[config.mk]
export PLATFORM = asap7
export DESIGN_NAME = apb_slave_regfile
export DESIGN_NICKNAME = d
export VERILOG_FILES = /design/src/rtl/apb_pkg.sv /design/src/rtl/apb_byte_merge.sv /design/src/rtl/apb_slave_regfile.sv
export SDC_FILE = /design/constraint.sdc
export NUM_CORES = 1
export LEC_CHECK = 0
export ABC_AREA = 1
export BUFFER_PORTS_ARGS = -buffer_cell BUFx2_ASAP7_75t_R
export CORE_MARGIN = 3
export CORE_UTILIZATION = 50
export CORNER = WC
export CTS_BUF_LIST = BUFx4_ASAP7_75t_R
export DETAILED_ROUTE_END_ITERATION = 8
export PLACE_DENSITY = 0.72
export SYNTH_ARGS = -nofsm -noshare
export SYNTH_HDL_FRONTEND = slang
export SYNTH_HIERARCHICAL = 1
export SYNTH_MINIMUM_KEEP_SIZE = 0
export SYNTH_SLANG_ARGS = --single-unit
export TNS_END_PERCENT = 50
[constraint.sdc]
# times in ps, capacitances in fF
create_clock -name PCLK -period 2010 [get_ports PCLK]
set_clock_uncertainty 15 [all_clocks]
set_input_delay 402 -clock PCLK [delete_from_list [all_inputs] [get_ports PCLK]]
set_output_delay 402 -clock PCLK [all_outputs]
set_load 2 [all_outputs]
[src/rtl/apb_pkg.sv]
// Shared APB definitions: bus widths and the completer state encoding.
package apb_pkg;

  localparam int APB_DATA_W = 32;
  localparam int APB_STRB_W = 4;

  typedef enum logic {
    APB_S_IDLE   = 1'b0,
    APB_S_ACCESS = 1'b1
  } apb_state_e;

endpackage

[src/rtl/apb_byte_merge.sv]
// Byte-lane merge: each strobed lane takes the new data, the others keep the old data.
module apb_byte_merge
  import apb_pkg::*;
(
  input  logic [APB_DATA_W-1:0] old_data,
  input  logic [APB_DATA_W-1:0] new_data,
  input  logic [APB_STRB_W-1:0] strb,
  output logic [APB_DATA_W-1:0] merged
);

  genvar gi;
  generate
    for (gi = 0; gi < APB_STRB_W; gi++) begin : g_lane
      // One 8-bit mux per byte lane
      assign merged[8*gi +: 8] = strb[gi] ? new_data[8*gi +: 8] : old_data[8*gi +: 8];
    end
  endgenerate

endmodule

[src/rtl/apb_slave_regfile.sv]
// APB completer with a bank of 32-bit registers, wait states, byte strobes and error responses.
// The top register is a read-only ID; its storage slot is never written and reads as zero on reg_out.
module apb_slave_regfile
  import apb_pkg::*;
#(
  parameter int          NUM_REGS    = 16,
  parameter int          WAIT_STATES = 0,
  parameter logic [31:0] ID_VALUE    = 32'hA9B0_0001
) (
  input  logic                       PCLK,
  input  logic                       PRESET,
  input  logic                       PSEL,
  input  logic                       PENABLE,
  input  logic                       PWRITE,
  input  logic [31:0]                PADDR,
  input  logic [APB_DATA_W-1:0]      PWDATA,
  input  logic [APB_STRB_W-1:0]      PSTRB,
  input  logic [2:0]                 PPROT,
  output logic                       PREADY,
  output logic [APB_DATA_W-1:0]      PRDATA,
  output logic                       PSLVERR,
  output logic [32*NUM_REGS-1:0]     reg_out,
  output logic [NUM_REGS-1:0]        wr_pulse
);

  localparam int MAX_REGS = 16;

  apb_state_e            state_reg, state_next;
  logic [3:0]            cnt_reg, cnt_next;
  logic [APB_DATA_W-1:0] regs_reg [MAX_REGS];
  logic [NUM_REGS-1:0]   wr_pulse_reg;

  logic [3:0]            idx;
  logic                  oor;
  logic                  ro;
  logic                  complete;
  logic                  commit_wr;
  logic [APB_DATA_W-1:0] rd_word;
  logic [APB_DATA_W-1:0] merged_data;
  logic                  unused_bits;

  // Protection bits and the byte offset carry no meaning for this register bank
  assign unused_bits = ^{PPROT, PADDR[1:0]};

  assign idx     = PADDR[5:2];
  assign oor     = (PADDR[31:2] >= 30'(NUM_REGS));
  assign ro      = (idx == 4'(NUM_REGS - 1));
  assign rd_word = ro ? ID_VALUE : regs_reg[idx];

  apb_byte_merge u_merge (
    .old_data (regs_reg[idx]),
    .new_data (PWDATA),
    .strb     (PSTRB),
    .merged   (merged_data)
  );

  // State and wait counter; reset aborts any transfer in flight
  always_ff @(posedge PCLK) begin
    if (PRESET) begin
      state_reg <= APB_S_IDLE;
      cnt_reg   <= 4'd0;
    end else begin
      state_reg <= state_next;
      cnt_reg   <= cnt_next;
    end
  end

  // Next state, wait countdown and the combinational response lane
  always_comb begin
    state_next = state_reg;
    cnt_next   = cnt_reg;
    PREADY     = 1'b0;
    complete   = 1'b0;
    commit_wr  = 1'b0;
    PRDATA     = '0;
    PSLVERR    = 1'b0;
    case (state_reg)
      APB_S_IDLE: begin
        if (PSEL && !PENABLE) begin
          state_next = APB_S_ACCESS;
          cnt_next   = 4'(WAIT_STATES);
        end
      end
      APB_S_ACCESS: begin
        PREADY = (cnt_reg == 4'd0);
        if (!PSEL) begin
          state_next = APB_S_IDLE;
        end else if (!PENABLE) begin
          cnt_next = 4'(WAIT_STATES);
        end else if (cnt_reg != 4'd0) begin
          cnt_next = cnt_reg - 4'd1;
        end else begin
          state_next = APB_S_IDLE;
          complete   = 1'b1;
        end
      end
      default: state_next = APB_S_IDLE;
    endcase
    if (complete) begin
      if (PWRITE) begin
        commit_wr = !oor && !ro;
        PSLVERR   = oor || ro;
      end else begin
        PRDATA  = oor ? '0 : rd_word;
        PSLVERR = oor;
      end
    end
  end

  // Register bank update; only writable slots below the ID register can be selected
  always_ff @(posedge PCLK) begin
    if (PRESET) begin
      for (int i = 0; i < MAX_REGS; i++) regs_reg[i] <= '0;
    end else if (commit_wr) begin
      for (int i = 0; i < NUM_REGS - 1; i++) begin
        if (idx == 4'(i)) regs_reg[i] <= merged_data;
      end
    end
  end

  // One-cycle write strobe aligned with the updated register contents
  always_ff @(posedge PCLK) begin
    if (PRESET) begin
      wr_pulse_reg <= '0;
    end else begin
      wr_pulse_reg <= commit_wr ? (NUM_REGS'(1) << idx) : '0;
    end
  end

  assign wr_pulse = wr_pulse_reg;

  genvar gi;
  generate
    for (gi = 0; gi < NUM_REGS; gi++) begin : g_out
      assign reg_out[32*gi +: 32] = regs_reg[gi];
    end
  endgenerate

endmodule

**Word-level counts from Yosys, hierarchy flattened**

Memories as Yosys holds them, arrays and structs flattened.
Cells that the tools add are included.
W data, S select, Z words.

- Add/subtract/negate cells: 1
- Order comparisons: 1
- Eq/ne operators: 18
- Shift operators: 1
- Multiplexer cells: 104
- Bitwise gates (word level): 17
- Reductions and logical operators: 11

Operators by type and width:

| kind | count |
|---|---|
| $mux W32 | 19 |
| $mux W1 | 75 |
| $eq A4 B4 Y1 const B | 8 |
| $mux W8 | 4 |
| $ge A30 B5 Y1 const B | 1 |
| $eq A4 B3 Y1 const B | 4 |
| $mux W4 | 4 |
| $shl A1 B4 Y16 const A | 1 |
| $or A1 B1 Y1 | 15 |
| $eq A4 B2 Y1 const B | 2 |
| $logic_not A4 Y1 | 2 |
| $pmux W4 S2 | 1 |
| $eq A4 B1 Y1 const B | 1 |
| $ne A2 B2 Y1 const B | 2 |
| $reduce_bool A4 Y1 | 1 |
| $sub A4 B1 Y4 const B | 1 |
| $logic_not A1 Y1 | 3 |
| $ne A3 B2 Y1 const B | 1 |
| $reduce_and A3 Y1 | 1 |
| $logic_and A1 B1 Y1 | 2 |
| $not A1 Y1 | 2 |
| $pmux W1 S2 | 1 |
| $reduce_or A2 Y1 | 1 |
| $logic_or A1 B1 Y1 | 1 |

- Flip-flop bits (word level): 21
- Memory bits (writable): 512
- Input bits: 76
- Output and inout bits: 562
- Word-level logic and storage cells: 157
- Memories kept: 1

Memory list:

| name | depth | bits a word | read ports | clocked after memory_dff | write ports | line | RTL |
|---|---|---|---|---|---|---|---|
| regs_reg | 16 | 32 | 17 | 0 | 16 | apb_slave_regfile.sv:30 | `logic [APB_DATA_W-1:0] regs_reg [MAX_REGS];` |

**Depth between registers and ports, before layout**

Gate-level depths: netlist of run 1.

- Word-level depth: 10
- Gate-level depth with buffers: 16
- Gate-level depth less buffers: 13

**Hierarchy**

The synthesis of run 1 kept the hierarchy.

Modules (own cells, without submodules):

| module | times used | cells each | area each (um^2) | sequential area each (um^2) |
|---|---|---|---|---|
| apb_slave_regfile | 1 | 2,973 | 400.148 | 146.092 |
| apb_byte_merge | 1 | 104 | 14.930 | 0.000 |

**Worst setup path after synthesis of run 1**

OpenSTA, ideal clock, no wires.

- Path type: input port to output port
- From: in PENABLE
- To: out PRDATA[19]
- Data arrival time: 775.8 ps
- Data required time: 1,593.0 ps
- Setup slack: 817.2 ps
- Stages on the path: 11
- Buffers on the path: 2
- Cell sequence: INVx1 -> NOR2x1 -> NAND2x1 -> NOR3x1 -> NAND3x1 -> OR2x2 -> BUFx4f -> NOR2x1 -> INVx1 -> BUFx3 -> NOR2x1

- Word-level cells in the longest chain between the ends: 4

Ends and longest elaborated chain:

| what | line | RTL |
|---|---|---|
| start: declaration | apb_slave_regfile.sv:13 | `input logic PENABLE,` |
| $mux W1 | apb_slave_regfile.sv:88 | `end else if (!PENABLE) begin` |
| $mux W1 | apb_slave_regfile.sv:86 | `if (!PSEL) begin` |
| $mux W1 | apb_slave_regfile.sv:77 | `case (state_reg)` |
| $mux W32 | apb_slave_regfile.sv:99 | `if (complete) begin` |
| end: declaration | apb_slave_regfile.sv:20 | `output logic [APB_DATA_W-1:0] PRDATA,` |

No other way between the ends.

**Worst setup path in the final report of run 1**

- From: in PENABLE
- To: out PRDATA[6]

The elaborated chain is that of the path after synthesis.

==> flow_summary_export.csv, run 1 <==
group,metric,value,unit
place,gp_congestion,0.623,
detailed_routing,wl_m2,4.99,mm
floorplan,core_area,816,um2
sta,slew_headroom,7.08,%
place,port-buffer-count,600,
critical_path,rr_worst_depth,9,
finish,largest_reg_flops,480,
finish,final_common_cell,"BUFx2",
critical_path,required,1593,ps
finish,diodes,0,
critical_path,arrival,1087,ps
critical_path,cp_max_fo,13,
synthesis,synthCells,3077,
sta,period_needed,1504,ps
sta,rsz0062_at_grt,"false",
critical_path,r2r_end,"regs_reg[2][4]",
floorplan,io_pins,638,
pwr,p_comb_share,8.2,%
critical_path,rr_startpoint,"cnt_reg[0]",
synthesis,syn_area,415,um2
clock_tree,clock-root-buffer,"BUFx4",
floorplan,die_x,34.8,um
critical_path,critPathKind,"in -> out",
synthesis,synth-seq-area-share,35.2,%
detailed_routing,first_pass_iters,6,
flow_run,maxCapViolCount,0,
sta,finalHoldViolations,0,
critical_path,crit_end,"PRDATA[6]",
global_route,grt_pass1_vias,26259,
detailed_routing,ant_nets,0,
finish,multi_input_area,217,um2
synthesis,yosys_warnings,33,
critical_path,r2r_setup_slack,1180,ps
detailed_routing,drt-total-wl,13.6,mm
floorplan,die_area,1210,um2
sta,setup_viol,0,
clock_tree,clockBufferDepth,3,
floorplan,dieHeight,34.8,um
pwr,p_sw,117,uW
detailed_routing,wire_per_inst,3.49,um
place,place_area,448,um2
finish,syn_to_final_growth,11.8,%
clock_tree,htreeDepth,3,
floorplan,row_count,105,
sta,slew_violations,0,
global_route,grt_max_degree,92,
place,dpl.hpwl,10.5,mm
synthesis,synth.avg_cell_area,0.135,um2
clock_tree,cts_setup_buffers,0,
detailed_routing,drtIter0Drc,492,
critical_path,end_kind,"output port",
sta,max_freq,665,MHz
clock_tree,cts_buffers,91,
synthesis,synth-main-ff-cell,"DFFHQNx1",
clock_tree,clk_latency,163,ps
clock_tree,clkSlewWorstSetupHoldPaths,27,ps
critical_path,critPathLaunch,"PENABLE",
clock_tree,cts.sinks,501,
pwr,pwr-share-clk,41.1,%
detailed_routing,dr_wl_m3,5.82,mm
synthesis,yosys_register_bits,501,
run_status,outcome,"complete, no violations",
finish,final_net_count,3639,
finish,fillCellCount,4485,
sta,fin_tns_setup,0,ps
clock_tree,cts_resized,0,
detailed_routing,vias_per_cell,7.96,
sta,timing.final.crit_share,74.8,%
pwr,internal-power,338,uW
finish,regArea,146,um2
pwr,power_per_cell_area,993,nW/um2
synthesis,yosysUniqueCellTypes,35,
floorplan,initial_core_util,50.9,%
pwr,switching_share,25.4,%
global_route,grt-ovfl-total,0,
detailed_routing,drc_errors,0,
pwr,ir_drop,0.364,mV
detailed_routing,wl_m4,2.12,mm
finish,most-common-layout-cells,"BUFx2 (631), OAI21x1 (578), INVx1 (556), DFFHQNx1 (501), NAND3x1 (484)",
critical_path,start_kind,"input port",
pwr,seqPwrFrac,50.7,%
sta,worst_slew_pin_slew,297,ps
finish,final_cell_area,464,um2
global_route,grt_pass1_wl,18.8,mm
finish,drive_gt1_share,26.9,%
min_path,hold_path_class,"reg -> reg",
detailed_routing,vias,30970,
clock_tree,cts_hold_buffers,0,
pwr,p_leak,6170,nW
detailed_routing,highest-signal-layer,"M6",
clock_tree,tritoncts,"built",
global_route,grtUsageTotal,12.9,%
synthesis,ys_async_sr_fraction,0,%
==> worst min-delay path by stage <==
stage | startpoint | end | slack (ps) | cells past startpoint
after floorplan | regs_reg[0][0] | regs_reg[0][0] | 59 | 1
after global placement | regs_reg[13][0] | regs_reg[13][0] | 61 | 1
after detailed placement | regs_reg[11][17] | regs_reg[11][17] | 62 | 1
final | regs_reg[2][11] | regs_reg[2][11] | 61 | 1
after CTS | regs_reg[11][17] | regs_reg[11][17] | 62 | 1
after global routing | regs_reg[14][13] | regs_reg[14][13] | 63 | 1
==> critical path, stage by stage <==
cell and delay [ps]:
BUFx2 25, INVx1 23, NOR2x1 32, NAND2x1 28
NOR3x1 40, NAND3x1 51, OR2x2 82, NOR2x1 119
INVx1 106, BUFx2 90, NOR2x1 35, BUFx2 42
==> stage by stage <==
stage	std cells	utilization, %	setup slack [ps]	power [mW]	hold WS, ps
after floorplan	3109	-	817	0.274	59.3
after global placement	3732	54.9	508	0.279	61.0
after detailed placement	3732	54.9	513	0.279	61.8
after CTS	3891	56.8	510	0.460	62.0
after global routing	3892	56.9	484	0.471	62.8
final	3892	56.9	506	0.461	61.4
==> power groups by stage <==
| stage | logic, mW | clock network (mW) | registers, mW |
|---|---|---|---|
| after floorplan | 0.0323 | 0 | 0.242 |
| after detailed placement | 0.0372 | 0 | 0.242 |
| after global routing | 0.0387 | 0.199 | 0.233 |
| final | 0.0378 | 0.189 | 0.234 |
| after global placement | 0.0372 | 0 | 0.242 |
| after CTS | 0.0372 | 0.189 | 0.234 |
==> final cells by class <==
| class | count | share of cell area (%) |
|---|---|---|
| flip-flops and latches | 501 | 31.5 |
| multi-input cells | 1713 | 46.8 |
| well taps | 263 | 1.65 |
| clock buffers | 142 | 3.12 |
| tie cells | 33 | 0.311 |
| repair buffers | 658 | 10.6 |
| clock inverters | 17 | 0.245 |
| inverters | 565 | 5.69 |
==> cell families (layout without fill, tap and decap cells) <==
family,Yosys count,after routing,synth area share [%]
AND/OR/NAND/NOR,852,852,27.5
flip-flops,501,501,35.2
buffers and inverters,862,1382,12.4
other,1,33,0.0105
AO/OA/AOI/OAI,861,861,24.9
==> cell usage after synthesis, types with 2 or more instances <==
cell type	instances	share of area [%]
BUFx3	58	1.2
AO21x1	31	0.65
NAND2x1	130	2.7
AO22x1	196	6.2
NOR3x1	3	0.12
DFFHQNx1	501	35
BUFx5	2	0.056
AOI21x1	18	0.51
AND2x2	62	1.3
AOI221x1	6	0.30
AND2x4	2	0.070
NOR2x1	89	1.9
BUFx6f	21	0.74
OAI21x1	578	16
OA21x2	15	0.37
BUFx4	6	0.15
BUFx2	202	3.5
NAND3x1	484	19
BUFx4f	4	0.11
INVx1	557	5.9
CKINVDCx16	4	0.42
AOI22x1	16	0.56
INVx2	2	0.028
BUFx12f	4	0.25
OR2x2	5	0.11
AND3x1	8	0.17
NAND2x2	65	2.3
==> layer usage <==
metal | vias up | global-route usage, %
M7 | - | 0
M6 | 0 | 0
M5 | 2 | 3.75
M4 | 521 | 7.62
M3 | 2346 | 23.3
M2 | 17144 | 28.6
M1 | 10957 | -
Note: power is estimated with default switching activity, not from simulation.
==> run 2, diff against run 1 <==
--- a/config.mk
+++ b/config.mk
@@ -12,7 +12,7 @@
 export CORNER = WC
 export CTS_BUF_LIST = BUFx4_ASAP7_75t_R
 export DETAILED_ROUTE_END_ITERATION = 8
-export PLACE_DENSITY = 0.72
+export PLACE_DENSITY = 0.75
 export SYNTH_ARGS = -nofsm -noshare
 export SYNTH_HDL_FRONTEND = slang
 export SYNTH_HIERARCHICAL = 1
==> constraint.sdc (replaced) <==
# times in ps, capacitances in fF
create_clock -name PCLK -period 1245 [get_ports PCLK]
set_clock_uncertainty 15 [all_clocks]
set_input_delay 249 -clock PCLK [delete_from_list [all_inputs] [get_ports PCLK]]
set_output_delay 249 -clock PCLK [all_outputs]
set_load 2 [all_outputs]
==> run 2 against run 1 <==
Effect of this change: the flow now finishes with violations (max-slew violations); sequential power grew 61%; count of clock-buffer cells in the layout shrank 11; sequential share of layout area shrank 0.057 points; via count rose by 0.78%; final cell count up 0.36%; non-clock buffer count rose by 18; worst hold slack worse by 0.40 ps; critical path depth shrank 1; flip-flop and latch count did not move.
==> flow_summary_export.csv, run 2 (synthesized netlist as in run 1, its figures left out) <==
group,metric,value,unit
run_status,outcome,"complete, but fails checks",
run_status,violations,"max-slew violations",
finish,largest_reg_flops,480,
clock_tree,clkSlewWorstSetupHoldPaths,26,ps
global_route,grt_pass1_wl,19.0,mm
floorplan,io_pins,638,
global_route,grtUsageTotal,13.1,%
finish,syn_to_final_growth,12.0,%
floorplan,dieHeight,34.8,um
detailed_routing,first_pass_iters,4,
pwr,p_leak,6190,nW
pwr,power_per_cell_area,1570,nW/um2
place,gp_congestion,0.612,
detailed_routing,drc_errors,0,
detailed_routing,ant_nets,0,
floorplan,initial_core_util,50.9,%
finish,fillCellCount,4349,
global_route,grt_max_degree,75,
detailed_routing,drt-total-wl,13.7,mm
sta,slew_headroom,-12.6,%
global_route,grt-busiest-layer,"M2",
global_route,grt_pass1_vias,26612,
finish,final_net_count,3656,
sta,worst_slew_pin_slew,360,ps
finish,regArea,146,um2
critical_path,cp_max_fo,71,
floorplan,die_area,1210,um2
critical_path,end_kind,"output port",
sta,fin_tns_setup,0,ps
detailed_routing,wire_per_inst,3.52,um
sta,slew_violations,33,
clock_tree,tritoncts,"built",
min_path,hold_path_class,"reg -> reg",
finish,drive_gt1_share,27.2,%
finish,most-common-layout-cells,"BUFx2 (634), OAI21x1 (578), INVx1 (556), DFFHQNx1 (501), NAND3x1 (484)",
clock_tree,clk_latency,165,ps
critical_path,critPathKind,"in -> out",
global_route,grtUsagem2,28.3,%
sta,finalHoldViolations,0,
place,port-buffer-count,600,
place,dpl.hpwl,10.7,mm
global_route,grt-ovfl-total,0,
clock_tree,clock-root-buffer,"BUFx4",
sta,setup_viol,0,
pwr,ir_drop,0.598,mV
critical_path,start_kind,"input port",
clock_tree,clockBufferDepth,3,
finish,multi_input_area,217,um2
critical_path,arrival,851,ps
global_route,grt_use_m4,7.87,%
detailed_routing,vias_per_cell,7.99,
sta,period_needed,1115,ps
sta,max_freq,897,MHz
clock_tree,cts_hold_buffers,0,
floorplan,row_count,105,
flow_run,maxCapViolCount,0,
sta,timing.final.crit_share,89.6,%
clock_tree,cts_buffers,90,
pwr,power,730,uW
sta,rsz0062_at_grt,"false",
clock_tree,cts_setup_buffers,0,
clock_tree,cts.sinks,501,
critical_path,required,981,ps
clock_tree,cts_resized,0,
global_route,use_m3,23.9,%
floorplan,die_x,34.8,um
finish,diodes,0,
clock_tree,htreeDepth,3,
floorplan,core_area,816,um2
finish,final_common_cell,"BUFx2",
detailed_routing,drtIter0Drc,480,
detailed_routing,vias,31212,
sta,whs,61.0,ps
-- run 2: cell count changes in the layout (fill, tap and decap cells not counted), moves of 3 or more --
| cell | before | now |
|---|---|---|
| BUFx2 | 631 | 634 |
| BUFx3 | 11 | 17 |
| BUFx4 | 142 | 131 |
| BUFx5 | 9 | 16 |
| BUFx6f | 6 | 9 |
| INVx2 | 14 | 20 |
-- run 2: per-layer routing --
layer / part of all wire, % / vias up / routed length, um
M5: 5.2 / 6 / 716
M6: 0 / 0 / 0
M1: - / 10988 / -
M3: 43 / 2699 / 5950
M4: 17 / 523 / 2350
M2: 34 / 16996 / 4730
M7: 0 / - / 0
-- run 2: through the flow --
stage / std cells / setup slack (ps) / utilization (%) / instance area, um2
floorplan: 3109 / 358 / - / 416
global placement: 3751 / 160 / 55.1 / 450
detailed placement: 3751 / 159 / 55.1 / 450
CTS: 3906 / 147 / 57.0 / 465
global route: 3906 / 119 / 57.0 / 465
finish: 3906 / 130 / 57.0 / 465
-- run 2: where the power goes --
group	internal (mW)	total [mW]	switching, mW
clock network	0.150	0.295	0.144
registers	0.375	0.376	0.000149
logic	0.00918	0.0587	0.0448
-- run 2: final timing paths --
path | start | to | slack [ps] | cells after the start
worst max-delay path | PADDR[2] | PRDATA[10] | 130 | 11
worst min-delay path | regs_reg[8][19] | regs_reg[8][19] | 61 | 1
worst max register to register | cnt_reg[0] | regs_reg[4][29] | 507 | 9
worst min register to register | regs_reg[8][19] | regs_reg[8][19] | 61 | 1
-- run 2: critical path, stage by stage --
cell	delay [ps]
BUFx2	60
INVx2	69
NOR2x1	39
BUFx5	69
AO22x1	73
OAI21x1	33
NAND2x1	41
NOR2x1	21
INVx1	36
AND2x2	38
BUFx2	32
-- run 2: layout make-up --
class	instances	area share [%]
Multi-Input combinational cell	1713	46.8
Tap cell	263	1.65
Sequential cell	501	31.4
Tie cell	33	0.311
Timing Repair Buffer	676	10.9
Clock buffer	131	2.88
Inverter	565	5.68
Clock inverter	24	0.333
